### src/rtl/stim_pkg.sv
// Shared types and constants for the LCG stimulus driver and its signature compressor.
package stim_pkg;

  typedef enum logic [1:0] {
    STIM_LCG  = 2'd0,
    STIM_CNT  = 2'd1,
    STIM_WALK = 2'd2,
    STIM_HOLD = 2'd3
  } stim_mode_e;

  typedef enum logic [1:0] {
    ST_IDLE    = 2'd0,
    ST_FILL    = 2'd1,
    ST_PRESENT = 2'd2,
    ST_DONE    = 2'd3
  } stim_state_e;

  localparam logic [31:0] LCG_MUL_DEF = 32'h41C64E6D;
  localparam logic [31:0] LCG_INC_DEF = 32'h0000_3039;

  function automatic int nchunk(input int width);
    return (width + 31) / 32;
  endfunction

endpackage

### src/rtl/sig_fold_misr.sv
// Folds a wide response word into 32 bits and accumulates it into a rotate-xor signature.
module sig_fold_misr
  import stim_pkg::*;
#(
  parameter int RESP_W = 159
) (
  input  logic              clk,
  input  logic              rst,
  input  logic              clr,
  input  logic              en,
  input  logic [RESP_W-1:0] data,
  output logic [31:0]       signature
);

  localparam int NC    = nchunk(RESP_W);
  localparam int PAD_W = NC * 32;

  logic [PAD_W-1:0] padded;
  logic [31:0]      fold;

  always_comb begin
    padded = '0;
    padded[RESP_W-1:0] = data;
    fold = '0;
    for (int k = 0; k < NC; k++) begin
      fold = fold ^ padded[k*32 +: 32];
    end
  end

  // Clear wins over an update arriving in the same cycle.
  always_ff @(posedge clk) begin
    if (rst || clr) begin
      signature <= '0;
    end else if (en) begin
      signature <= {signature[30:0], signature[31]} ^ fold;
    end
  end

endmodule

### src/rtl/lcg_stim_driver.sv
// Builds wide stimulus vectors one 32-bit chunk per clock and presents them under valid/ready.
module lcg_stim_driver
  import stim_pkg::*;
#(
  parameter int          OUT_W   = 138,
  parameter int          RESP_W  = 159,
  parameter int          CNT_W   = 16,
  parameter logic [31:0] LCG_MUL = LCG_MUL_DEF,
  parameter logic [31:0] LCG_INC = LCG_INC_DEF
) (
  input  logic              clk,
  input  logic              rst,
  input  logic              start,
  input  logic [31:0]       seed,
  input  logic [1:0]        mode,
  input  logic [CNT_W-1:0]  num_vectors,
  output logic              stim_valid,
  input  logic              stim_ready,
  output logic [OUT_W-1:0]  stim_data,
  input  logic              resp_valid,
  input  logic [RESP_W-1:0] resp_data,
  output logic              busy,
  output logic              done,
  output logic [CNT_W-1:0]  vec_count,
  output logic [31:0]       signature
);

  localparam int NCHUNK = nchunk(OUT_W);
  localparam int PAD_W  = NCHUNK * 32;
  localparam int CI_W   = $clog2(NCHUNK + 1);
  localparam int WP_W   = $clog2(OUT_W + 1);

  stim_state_e      state, state_next;
  stim_mode_e       mode_r;
  logic [31:0]      lcg;
  logic [CI_W-1:0]  chunk_idx;
  logic [CNT_W-1:0] num_r;
  logic [WP_W-1:0]  walk_pos;

  logic             start_ok;
  logic             accept;
  logic             last_chunk;
  logic [CNT_W-1:0] count_inc;
  logic [31:0]      lcg_step;
  logic [PAD_W-1:0] walk_pad;
  logic [PAD_W-1:0] data_pad;
  logic [31:0]      chunk_val;
  logic [OUT_W-1:0] data_next;

  assign start_ok   = start && ((state == ST_IDLE) || (state == ST_DONE));
  assign accept     = (state == ST_PRESENT) && stim_ready;
  assign last_chunk = (chunk_idx == CI_W'(NCHUNK - 1));
  assign count_inc  = vec_count + 1'b1;
  assign lcg_step   = lcg * LCG_MUL + LCG_INC;

  assign stim_valid = (state == ST_PRESENT);
  assign busy       = (state == ST_FILL) || (state == ST_PRESENT);
  assign done       = (state == ST_DONE);

  // Chunk source per mode, merged into the vector under construction.
  always_comb begin
    walk_pad = PAD_W'(1) << walk_pos;
    case (mode_r)
      STIM_CNT:  chunk_val = 32'(vec_count);
      STIM_WALK: chunk_val = walk_pad[chunk_idx*32 +: 32];
      default:   chunk_val = lcg_step;
    endcase
    data_pad = '0;
    data_pad[OUT_W-1:0] = stim_data;
    data_pad[chunk_idx*32 +: 32] = chunk_val;
    data_next = data_pad[OUT_W-1:0];
  end

  always_comb begin
    state_next = state;
    case (state)
      ST_IDLE, ST_DONE: begin
        if (start_ok) begin
          state_next = (num_vectors == '0) ? ST_DONE : ST_FILL;
        end
      end
      ST_FILL: begin
        if (last_chunk) state_next = ST_PRESENT;
      end
      ST_PRESENT: begin
        if (stim_ready) begin
          if (count_inc == num_r)     state_next = ST_DONE;
          else if (mode_r == STIM_HOLD) state_next = ST_PRESENT;
          else                          state_next = ST_FILL;
        end
      end
      default: state_next = ST_IDLE;
    endcase
  end

  always_ff @(posedge clk) begin
    if (rst) begin
      state     <= ST_IDLE;
      mode_r    <= STIM_LCG;
      lcg       <= '0;
      stim_data <= '0;
      chunk_idx <= '0;
      vec_count <= '0;
      num_r     <= '0;
      walk_pos  <= '0;
    end else begin
      state <= state_next;
      if (start_ok) begin
        lcg       <= seed;
        mode_r    <= stim_mode_e'(mode);
        num_r     <= num_vectors;
        vec_count <= '0;
        walk_pos  <= '0;
        chunk_idx <= '0;
      end else begin
        if (state == ST_FILL) begin
          stim_data <= data_next;
          chunk_idx <= last_chunk ? '0 : chunk_idx + 1'b1;
          if ((mode_r == STIM_LCG) || (mode_r == STIM_HOLD)) lcg <= lcg_step;
        end
        // Count reaches num_r exactly once and the FSM leaves PRESENT, so no wrap.
        if (accept) begin
          vec_count <= count_inc;
          walk_pos  <= (walk_pos == WP_W'(OUT_W - 1)) ? '0 : walk_pos + 1'b1;
        end
      end
    end
  end

  sig_fold_misr #(.RESP_W(RESP_W)) u_sig (
    .clk       (clk),
    .rst       (rst),
    .clr       (start_ok),
    .en        (resp_valid),
    .data      (resp_data),
    .signature (signature)
  );

endmodule

### config.mk
export PLATFORM = ihp-sg13g2
export DESIGN_NAME = lcg_stim_driver
export DESIGN_NICKNAME = d
export VERILOG_FILES = /design/src/rtl/stim_pkg.sv /design/src/rtl/sig_fold_misr.sv /design/src/rtl/lcg_stim_driver.sv
export SDC_FILE = /design/constraint.sdc
export NUM_CORES = 1
export LEC_CHECK = 0
export ABC_CLOCK_PERIOD_IN_PS = 8910
export BUFFER_PORTS_ARGS = -buffer_cell sg13g2_buf_1
export CORE_ASPECT_RATIO = 0.6
export CORE_UTILIZATION = 45
export DETAILED_ROUTE_END_ITERATION = 8
export GPL_ROUTABILITY_DRIVEN = 0
export PLACE_DENSITY = 0.76
export SYNTH_ARGS = -nofsm -noshare
export SYNTH_HDL_FRONTEND = slang
export SYNTH_HIERARCHICAL = 1
export SYNTH_SLANG_ARGS = --single-unit
### constraint.sdc
create_clock -name clk -period 8.91 [get_ports clk]
set_input_delay 0.891 -clock clk [delete_from_list [all_inputs] [get_ports clk]]
set_output_delay 0.891 -clock clk [all_outputs]
set_load 0.02 [all_outputs]
* After elaboration in Yosys (flattened, before gate mapping)
Cells that the tools add are included.
Word-level totals: register bits 249, output and inout port bits 189, input bits 214, word-level logic and storage cells 67
Cells by class: bitwise gates (word level) 6, eq/ne operators 12, multiplexer cells 14, add/sub/neg operators 5, reduce and logical (&&, ||, !) cells 16, multiply operators 1, shift-type cells 4
Operators by type and width (count):
- $bwmux 160 | 1
- $shift 32x34->160 const A | 1
- $shiftx 160x9->32 | 1
- $shiftx 32x34->160 | 1
- $shl 1x8->160 const A | 1
- $xor 32x32->32 | 4
- $mux 32 | 3
- $pmux 32 s2 | 1
- $neg 8->34 | 1
- $add 32x14->32 const B | 1
- $mul 32x31->32 const B | 1
- $xor 32x31->32 | 1
- $add 16x1->16 const B | 1
- $eq 16x16->1 | 1
- $logic_not 16->1 | 1
- $mux 2 | 6
- $add 8x1->8 const B | 1
- $eq 2x2->1 const B | 4
- $eq 8x8->1 const B | 1
- $mux 8 | 1
- $pmux 2 s3 | 1
- $eq 2x1->1 const B | 2
- $logic_not 2->1 | 2
- $logic_or 1x1->1 | 4
- other kinds (11) | 16

* Longest topological paths before layout
Gate-level depths: netlist of run 1.
word-level depth 5, mapped depth 36, mapped depth without buffers 25

* Hierarchy
Netlist of run 1, hierarchy kept.
By module, submodules not included:
- lcg_stim_driver | cells each 3702, area an instance 45121.8 um2, seq. area each 10630.6 um2, instances 1
- sig_fold_misr | cells each 270, area an instance 4653.9 um2, seq. area each 1567.6 um2, instances 1

* Worst setup path after synthesis of run 1
OpenSTA, ideal clock, no wires.
kind register -> register, start point reg lcg[6], end point reg stim_data[126], setup slack 5.030 ns, required time 8.784 ns, stages on the path, launching flop included 34, clock period less this slack 3.880 ns, arrival time 3.754 ns, setup time 0.126 ns, path buffers 9, cell sequence dfrbpq_1 -> buf_8 -> buf_8 -> buf_8 -> a21oi_1 -> nor3_1 -> xnor2_1 -> xnor2_1 -> mux2_2 -> or4_1 -> buf_2 -> nand4_1 -> buf_4 -> xnor2_1 -> xnor2_1 -> xnor2_1 -> buf_2 -> nor2_1 -> or2_1 -> or3_1 -> o21ai_1 -> a221oi_1 -> o21ai_1 -> buf_4 -> o21ai_1 -> o21ai_1 -> a21oi_2 -> o21ai_1 -> buf_4 -> xnor2_1 -> o21ai_1 -> buf_4 -> nand2_2 -> a21oi_1
On the way: cells in the longest elaborated chain, start to end 5
RTL lines:
- from (decl) | line lcg_stim_driver.sv:35 | logic [31:0] lcg;
- from (signal assigned) | line lcg_stim_driver.sv:119 | if ((mode_r == STIM_LCG) || (mode_r == STIM_HOLD)) lcg <= lcg_step;
- $mul 32x31->32 | line lcg_stim_driver.sv:54 | assign lcg_step = lcg * LCG_MUL + LCG_INC;
- $add 32x14->32 | line lcg_stim_driver.sv:54
- $pmux 32 s2 | line lcg_stim_driver.sv:63 | case (mode_r)
- $shiftx 32x34->160 | line lcg_stim_driver.sv:70 | data_pad[chunk_idx*32 +: 32] = chunk_val;
- $bwmux 160 | line lcg_stim_driver.sv:70
- to (signal assigned) | line lcg_stim_driver.sv:117 | stim_data <= data_next;
- to (decl) | line lcg_stim_driver.sv:19 | output logic [OUT_W-1:0] stim_data,
No other way between the ends. A chain may end at the register's enable or synchronous reset.

* Final worst setup path of run 1
start point reg lcg[3], end point reg stim_data[62]
The elaborated chain is that of the path after synthesis.

==> results.cfg, run 1 <==
[drt]
avgViaCountPerCell = 6.35
drc = 0
routed_wl_mm = 141
drtIter0Drc = 2253
avgRoutedWirePerCell_um = 31.3
vias = 28627
metal4_length_mm = 6.72
drt-metal2-wl_mm = 58.0
drtPass1Iterations = 5
drtAntennaViolNets = 0
route.metal3.wl_mm = 73.0

[layout]
regArea_um2 = 12200
multiInputGateArea_um2 = 33000
syn_to_final_growth_pct = 9.03
insertedDiodeCount = 0
drive_gt1_share_pct = 1.97
fillers = 6536
finalInstanceArea_um2 = 54300
final_nets = 4724
final_cells = 4510

[critical_path]
worstPathRequired_ns = 9.05
crit_type = reg -> reg
cp_max_fo = 8
slowest_stage = xnor2_1
end_kind = flop
slowest_delay_ns = 0.54
start_kind = flop
crit_arrival_ns = 6.10
crit_top_cell = xnor2_1

[clock_tree]
root_buffer = buf_16
clock_sinks = 249
path_clk_slew_ns = 0.03
cts_resized = 0
numCtsBuffers = 41
postCtsHoldBufs = 0
htreeDepth = 3
postCtsSetupRepairBufs = 0
cts_buffer_depth = 3
clkLatencyLatePin_ns = 0.28
cts_tree = built

[timing]
min_period_over_period_pct = 67.0
skew_ns = 0.0205
rsz0062_at_grt = false
fanout_violations = 0
tns_ns = 0
setup_violations = 0
hold_viol = 0
tightestPinTransition_ns = 1.00
period_minus_slack_ns = 5.97
fmax_mhz = 168
slew_viol_final = 0
slew_headroom_pct = 60.1

[job]
drv_cap = 0

[yosys]
synthesis.area_um2 = 49800
synth_mux_area_share_pct = 1.84
ys_warn_count = 4
ys.flop_type = dfrbpq_1
synthXorXnorAreaFrac_pct = 19.3
synth.distinct_cells = 43
synth_cells = 3972
synth_comb_area_leader = simple AND/OR/NAND/NOR gates
yosysSeqAreaShare_pct = 24.5
synthSimpleGateAreaFrac_pct = 27.0
synth_seq_cells = 249
synth_compound_area_share_pct = 18.1
avgSynthCellArea_um2 = 12.5

[floorplan]
initial_core_util_pct = 45.8
fp.dieH_um = 293
chipWidth_um = 464
core_area_um2 = 109000
io_pins = 403
tap_cells = 0
die-area_um2 = 136000
row_count = 67

[global_route]
grt_antenna_before_repair = 0
grt_pass1_vias = 28514
grt_start_max_net_pins = 9
grt_pass1_wl_mm = 204
grt_overflow = 0
grt_usage_pct = 12.8

[placed_design]
dp_hpwl_mm = 119
port_buffers = 402
placed_cell_area_um2 = 52400
dp_cells = 4467

[worst_hold_path]
hp-class = reg -> reg

[run_status]
run_status = completed
==> cell usage in the layout, fill, tap and decap left out, types with 69 or more instances in the layout <==
| cell | n |
|---|---|
| a22oi_1 | 110 |
| nor2b_1 | 115 |
| and2_1 | 71 |
| o21ai_1 | 315 |
| nand2_1 | 352 |
| a21oi_1 | 358 |
| xor2_1 | 118 |
| nor3_1 | 125 |
| a21o_1 | 69 |
| tiehi | 249 |
| buf_1 | 685 |
| nand2b_1 | 121 |
| xnor2_1 | 544 |
| dfrbpq_1 | 249 |
| nor2_1 | 519 |
| nand3_1 | 93 |
==> worst paths after layout <==
check	depth (start not counted)	start	to	slack [ns]
max reg2reg	28	lcg[3]$_SDFFE_PP0P_	stim_data[62]$_SDFFE_PP0P_	2.94
min reg2reg	2	stim_data[90]$_SDFFE_PP0P_	stim_data[90]$_SDFFE_PP0P_	0.30
max	28	lcg[3]$_SDFFE_PP0P_	stim_data[62]$_SDFFE_PP0P_	2.94
min	2	stim_data[90]$_SDFFE_PP0P_	stim_data[90]$_SDFFE_PP0P_	0.30
==> state kept, by name (all words and copies together) (netlist names) <==
name and flops:
u_sig/signature 32, lcg 32, state 2, mode_r 2
walk_pos 8, chunk_idx 3, vec_count 16, stim_data 138
num_r 16
==> routing by layer <==
layer,share of wire [%],vias up,track usage [%]
Metal1,-,14169,-
Metal2,41,12964,24.9
Metal3,52,1310,25.0
Metal4,4.8,184,0.355
Metal5,2.4,-,0.777
==> area by class of cell <==
class                           count  area share (%)
Clock inverter                      1          0.0100
Multi-Input combinational cell   3216            60.8
Inverter                           68           0.709
Timing Repair Buffer              685            9.16
Clock buffer                       42            3.51
Tie cell                          249            3.33
Sequential cell                   249            22.5
==> critical path, delay by kind of cell, from the launching register on <==
kind                      cells  cell delay, ns
DFF                           1            0.25
xor gates and xnor gates      9            2.29
and+or+nand+nor               5            0.79
buffers and inverters         5            0.88
muxes                         1            0.16
AOI/OAI and AO/OA             8            1.46
==> synthesized netlist by cell type, drive strengths merged (6+ instances only) <==
library cell,instances,area share [%]
xnor2,544,16
nor2,523,7.7
buf,437,8.4
a21oi,366,6.8
nand2,360,5.3
o21ai,315,5.7
dfrbpq,249,25
nor3,131,2.5
nand2b,122,2.2
nor2b,122,2.3
xor2,118,3.4
a22oi,110,2.4
nand3,93,1.7
and2,71,1.3
a21o,69,1.8
inv,68,0.77
a221oi,51,1.5
mux2,46,1.7
or2,36,0.66
nor4,29,0.70
nand3b,28,0.71
nand4,25,0.55
and3,24,0.61
or3,17,0.43
or4,8,0.23
and4,6,0.17
==> through the flow <==
stage / util (%) / setup WS, ns / hold slack, ns
detailed placement: 48.2 / 2.99 / 0.289
CTS: 49.9 / 2.91 / 0.302
floorplan: - / 5.03 / 0.285
finish: 49.9 / 2.94 / 0.302
global route: 49.9 / 2.60 / 0.311
global placement: 48.2 / 3.14 / 0.287
==> cell families after synthesis <==
family	count (synthesis)
AO/OA/AOI/OAI	911
flip-flops	249
buffers and inverters	505
other	2
XOR/XNOR	662
multiplexers	48
AND/OR/NAND/NOR	1595
Power of run 1 is left out: the tool's default activity adds up to more than one toggle a clock period on the data nets, which glitch-free logic cannot reach.
==> inputs of run 2 (changes only) <==
--- a/config.mk
+++ b/config.mk
@@ -5,13 +5,13 @@
 export SDC_FILE = /design/constraint.sdc
 export NUM_CORES = 1
 export LEC_CHECK = 0
-export ABC_CLOCK_PERIOD_IN_PS = 8910
+export ABC_CLOCK_PERIOD_IN_PS = 4790
 export BUFFER_PORTS_ARGS = -buffer_cell sg13g2_buf_1
 export CORE_ASPECT_RATIO = 0.6
 export CORE_UTILIZATION = 45
 export DETAILED_ROUTE_END_ITERATION = 8
 export GPL_ROUTABILITY_DRIVEN = 0
-export PLACE_DENSITY = 0.76
+export PLACE_DENSITY = 0.79
 export SYNTH_ARGS = -nofsm -noshare
 export SYNTH_HDL_FRONTEND = slang
 export SYNTH_HIERARCHICAL = 1
==> constraint.sdc (replaced) <==
create_clock -name clk -period 4.79 [get_ports clk]
set_input_delay 0.479 -clock clk [delete_from_list [all_inputs] [get_ports clk]]
set_output_delay 0.479 -clock clk [all_outputs]
set_load 0.02 [all_outputs]
==> run 2 against run 1 <==
Against the previous run:
- critical endpoint unchanged
- clock-buffer cell count stayed put
- setup slack lost 2.8 ns
- register-to-register slack worse by 2.8 ns
- global-route usage up 0.26 points
- critical path depth up 3
- first-iteration DRC count grew 5.0%
- design area up 5.0%
- maximum frequency up 29%
- clock skew is 0.0037 ns higher
==> results.cfg, run 2 (synthesis gave the netlist of run 1 again) <==
[global_route]
grt_usage_pct = 13.1
grt_antenna_before_repair = 1
grt_start_max_net_pins = 9
grt_pass1_vias = 28839
grt_overflow = 0
grt_pass1_wl_mm = 208

[drt]
avgRoutedWirePerCell_um = 30.5
routed_wl_mm = 147
drc = 0
avgViaCountPerCell = 6.34
drtPass1Iterations = 5
drtAntennaViolNets = 0
drtIter0Drc = 2365
vias = 30403

[layout]
largest_register = stim_data
final_common_cell = buf_1
insertedDiodeCount = 0
largest_register_ffs = 138
layout_common_cells = buf_1 (865), xnor2_1 (544), nor2_1 (516)
final_nets = 5013
finalInstanceArea_um2 = 57000
syn_to_final_growth_pct = 14.5
reg_top3 = stim_data: 138 flops, lcg: 32 flops, u_sig/signature: 32 flops
drive_gt1_share_pct = 5.33
fillers = 6344

[floorplan]
tap_cells = 0
core_area_um2 = 109000
initial_core_util_pct = 45.8
die-area_um2 = 136000
fp.dieH_um = 293
chipWidth_um = 464
row_count = 67
io_pins = 403

[worst_hold_path]
whs_endpoint = stim_data[58]$_SDFFE_PP0P_
hp-class = reg -> reg
hp-start = stim_data[58]$_SDFFE_PP0P_
whs_path_depth = 2

[timing]
tightestPinTransition_ns = 1.00
setup_violations = 0
fanout_violations = 0
hold_viol = 0
skew_ns = 0.0242
slew_headroom_pct = 60.0
min_period_over_period_pct = 96.2
period_minus_slack_ns = 4.61
fmax_mhz = 217
slew_viol_final = 0
rsz0062_at_grt = true

[clock_tree]
cts_buffer_depth = 3
htreeDepth = 3
clock_sinks = 249
clkLatencyLatePin_ns = 0.28
root_buffer = buf_16
path_clk_slew_ns = 0.03
cts_tree = built
postCtsHoldBufs = 0
numCtsBuffers = 41

[critical_path]
end_kind = flop
worstRegToRegCells = 31
cpLargestDelayFamily = compound AO/OA/AOI/OAI gates
reg2reg_to = stim_data[62]$_SDFFE_PP0P_
worstSetupPathDepth = 31
reg2reg_from = lcg[6]$_SDFFE_PP0P_
crit_top_cell = o21ai_1
r2r_slack_ns = 0.18
crit_type = reg -> reg
start_kind = flop
slowest_delay_ns = 0.26
worstPathRequired_ns = 4.92
cp_max_fo = 8
worst-path-buf-inv = 6
crit_arrival_ns = 4.74
slowest_stage = a221oi_1

[placed_design]
port_buffers = 402
placed_cell_area_um2 = 53400
dp_hpwl_mm = 122

[run_status]
run_status = completed

[job]
drv_cap = 0
-- run 2: cell types whose count changed in the layout (fill, tap and decap cells not counted), moves of 10 or more --
cell / before / now
buf_4: 0 / 16
dfrbpq_1: 249 / 238
buf_2: 0 / 86
dfrbpq_2: 0 / 11
buf_1: 685 / 865
nor2b_2: 7 / 17
nor2b_1: 115 / 105
-- run 2: timing repair --
item,CTS,global route
endpoints found under the setup margin,2,51
resized for setup,0,115
setup buffers,2,157
pin swaps,1,110
-- run 2: how the worst max path moves through the flow --
stage	start	to
after floorplan	lcg[6]$_SDFFE_PP0P_	stim_data[126]$_SDFFE_PP0P_
after global placement	lcg[11]$_SDFFE_PP0P_	stim_data[126]$_SDFFE_PP0P_
after CTS	lcg[11]$_SDFFE_PP0P_	stim_data[62]$_SDFFE_PP0P_
final	lcg[6]$_SDFFE_PP0P_	stim_data[62]$_SDFFE_PP0P_
after detailed placement	lcg[0]$_SDFFE_PP0P_	stim_data[126]$_SDFFE_PP0P_
after global routing	lcg[11]$_SDFFE_PP0P_	stim_data[62]$_SDFFE_PP0P_
-- run 2: through the flow --
stage | worst slack, ns | hold slack, ns | setup TNS [ns] | cells | util, %
after floorplan | 0.910 | 0.285 | 0 | 4219 | -
after global routing | -0.0767 | 0.312 | -0.709 | 4799 | 52.4
after global placement | 0.175 | 0.284 | 0 | 4597 | 49.1
after detailed placement | 0.0319 | 0.292 | 0 | 4597 | 49.1
final | 0.182 | 0.297 | 0 | 4799 | 52.4
after CTS | 0.00569 | 0.299 | 0 | 4642 | 50.9
-- run 2: tightest hold or removal path, delay by kind of cell, from the launching register on --
kind | cells | cell delay (ns)
AOI/OAI and AO/OA | 1 | 0.05
and+or+nand+nor | 1 | 0.03
DFF | 1 | 0.17
-- run 2: per-layer routing --
metal,GRT usage (%),routed length [um],up-vias,share of wire (%)
Metal1,-,-,14755,-
Metal4,0.472,8870,214,6.1
Metal2,26.0,60700,13860,41
Metal3,24.7,72800,1574,50
Metal5,1.12,4230,-,2.9
-- run 2: layout make-up --
class | count | area, um2 | share of cell area (%)
clock inverters | 1 | 5.44 | 0.00955
multi-input cells | 3216 | 33200 | 58.3
inverters | 68 | 386 | 0.678
flip-flops and latches | 249 | 12200 | 21.4
repair buffers | 974 | 7460 | 13.1
clock buffers | 42 | 1910 | 3.34
tie cells | 249 | 1810 | 3.17
Power of run 2 is left out for the same reason.
==> inputs of run 3 (changes only) <==
--- a/config.mk
+++ b/config.mk
@@ -14,5 +14,4 @@
 export PLACE_DENSITY = 0.79
 export SYNTH_ARGS = -nofsm -noshare
 export SYNTH_HDL_FRONTEND = slang
-export SYNTH_HIERARCHICAL = 1
 export SYNTH_SLANG_ARGS = --single-unit
==> run 3 against run 2 <==
Against the previous run:
- the flow now finishes with violations (setup timing)
- sequential cell count is the same
- clock-buffer cell count is the same
- area after synthesis shrank 0.68%
- critical path depth grew 3
- final cell count grew 2.2%
- critical path type unchanged
- highest routed layer unchanged
==> results.cfg, run 3 <==
[layout]
layout_common_cells = buf_1 (963), nor2_1 (573), xnor2_1 (554)
fillers = 6330
final_common_cell = buf_1
final_nets = 5118
insertedDiodeCount = 0
drive_gt1_share_pct = 5.26
largest_register_ffs = 138
syn_to_final_growth_pct = 16.5
reg_top3 = stim_data: 138 flops, lcg: 32 flops, u_sig.signature: 32 flops
regArea_um2 = 12200
largest_register = stim_data
multiInputGateArea_um2 = 32900

[critical_path]
worstPathRequired_ns = 4.93
start_kind = flop
slowest_stage = dfrbpq_2
end_kind = flop
crit_top_cell = buf_1
cpLargestDelayFamily = XOR/XNOR gates
reg2reg_to = lcg[27]$_SDFFE_PP0P_
worstRegToRegCells = 34
cp_max_fo = 7
crit_type = reg -> reg
cp-startpoint = lcg[9]$_SDFFE_PP0P_
slowest_delay_ns = 0.23
r2r_slack_ns = -0.03
worst-path-buf-inv = 13
crit_arrival_ns = 4.96
reg2reg_from = lcg[9]$_SDFFE_PP0P_

[yosys]
synth.distinct_cells = 41
yosysTopAreaCellShare_pct = 24.7
ys_warn_count = 1
synth_mux_area_share_pct = 1.36
synth_comb_area_leader = simple AND/OR/NAND/NOR gates
yosysSeqAreaShare_pct = 24.7
yosysMostFrequentCell = nor2_1
synthSimpleGateAreaFrac_pct = 26.6
synth_compound_area_share_pct = 18.3
synthXorXnorAreaFrac_pct = 19.6
synthesis.area_um2 = 49400
synth_top_area_cell = dfrbpq_1
synth_seq_cells = 249
ys.flop_type = dfrbpq_1
avgSynthCellArea_um2 = 12.4
synth_cells = 3975
yosys-top-cells-area = dfrbpq_1 (25%), xnor2_1 (16%), nor2_1 (8.5%), a21oi_1 (6.2%), o21ai_1 (6.1%)
synth_common_cells = nor2_1 (579), xnor2_1 (554), nand2_1 (380)

[global_route]
busiest_layer = Metal2
grt_antenna_before_repair = 0
grt_pass1_wl_mm = 209
grt_pass1_vias = 29302
grt_start_max_net_pins = 9
grt_util_metal2_pct = 26.3
grtUsagemetal3_pct = 25.7
grt_overflow = 0
grt_usage_pct = 13.2
grtUsagemetal4_pct = 0.333

[floorplan]
fp.dieH_um = 292
chipWidth_um = 463
io_pins = 403
tap_cells = 0
row_count = 67
core_area_um2 = 108000
die-area_um2 = 135000
initial_core_util_pct = 45.7

[clock_tree]
postCtsHoldBufs = 0
cts_tree = built
path_clk_slew_ns = 0.03
numCtsBuffers = 41
root_buffer = buf_16
cts_buffer_depth = 3
clkLatencyLatePin_ns = 0.28
clock_sinks = 249
htreeDepth = 3

[worst_hold_path]
whs_path_depth = 2
hp-class = reg -> reg
whs_endpoint = stim_data[129]$_SDFFE_PP0P_
hp-start = stim_data[129]$_SDFFE_PP0P_

[timing]
tightestPinTransition_ns = 0.838
skew_ns = 0.0218
hold_viol = 0
slew_headroom_pct = 66.6
setup_violations = 5
worst_hold_slack_ns = 0.299
slew_viol_final = 0
fanout_violations = 0
fmax_mhz = 207
fin_ws_ns = -0.0323
rsz0062_at_grt = true
min_period_over_period_pct = 101
period_minus_slack_ns = 4.82

[drt]
drtAntennaViolNets = 0
drtPass1Iterations = 5
vias = 30164
drtIter0Drc = 2361
avgViaCountPerCell = 6.15
avgRoutedWirePerCell_um = 29.8
drc = 0
routed_wl_mm = 146

[placed_design]
port_buffers = 402
dp_hpwl_mm = 122

[run_status]
violations = setup timing
run_status = finished, violations left

[job]
drv_cap = 0
[run 3: timing repair]
action,in CTS,in global routing
cloned,0,0
setup endpoints to repair,19,48
pin swaps,49,100
setup buffers,44,87
resized for setup,41,81
[run 3: logic make-up after synthesis]
| group | count (synthesis) |
|---|---|
| and+or+nand+nor | 1595 |
| AOI/OAI and AO/OA | 913 |
| xor gates and xnor gates | 668 |
| buffers and inverters | 512 |
| DFF | 249 |
| muxes | 37 |
| other | 1 |
[run 3: how the worst max path moves through the flow]
| stage | end | slack, ns | cells after the start |
|---|---|---|---|
| floorplan | stim_data[127]$_SDFFE_PP0P_ | 0.92 | 33 |
| global placement | stim_data[127]$_SDFFE_PP0P_ | -0.01 | 29 |
| detailed placement | stim_data[94]$_SDFFE_PP0P_ | -0.18 | 29 |
| CTS | stim_data[126]$_SDFFE_PP0P_ | 0.0003 | 30 |
| global route | stim_data[126]$_SDFFE_PP0P_ | -0.27 | 33 |
| finish | lcg[27]$_SDFFE_PP0P_ | -0.03 | 34 |
[run 3: routing by layer]
layer	vias to the layer above	share of wire (%)	wire, um
Metal1	14866	-	-
Metal2	13801	43	62700
Metal3	1371	51	74700
Metal4	126	4.6	6660
Metal5	-	1.4	1980
[run 3: area by class of cell]
cell class                 instances  area share, %
multi-input combinational       3213           57.1
sequential                       249           21.2
timing repair buffer            1080           14.6
clock buffer                      42           3.31
tie                              249           3.14
inverter                          70          0.696
clock inverter                     1        0.00945
[run 3: tightest hold or removal path, delay by kind of cell (launching register included)]
kind | cells | cell delay [ns]
flops | 1 | 0.17
compound gates | 1 | 0.06
simple gates | 1 | 0.03
[run 3: per-stage QoR]
| step | area [um2] | util [%] | worst slack [ns] | TNS [ns] | cells |
|---|---|---|---|---|---|
| 5_1_grt | 57600 | 53.3 | -0.267 | -6.37 | 4904 |
| 3_3_place_gp | 54100 | 50.0 | -0.0121 | -0.0158 | 4730 |
| 2_1_floorplan | 51200 | - | 0.923 | 0 | 4223 |
| 6_report | 57600 | 53.3 | -0.0323 | -0.128 | 4904 |
| 3_5_place_dp | 54100 | 50.0 | -0.181 | -1.94 | 4730 |
| 4_1_cts | 56600 | 52.3 | 0.000282 | 0 | 4817 |
Power of run 3 is left out for the same reason.
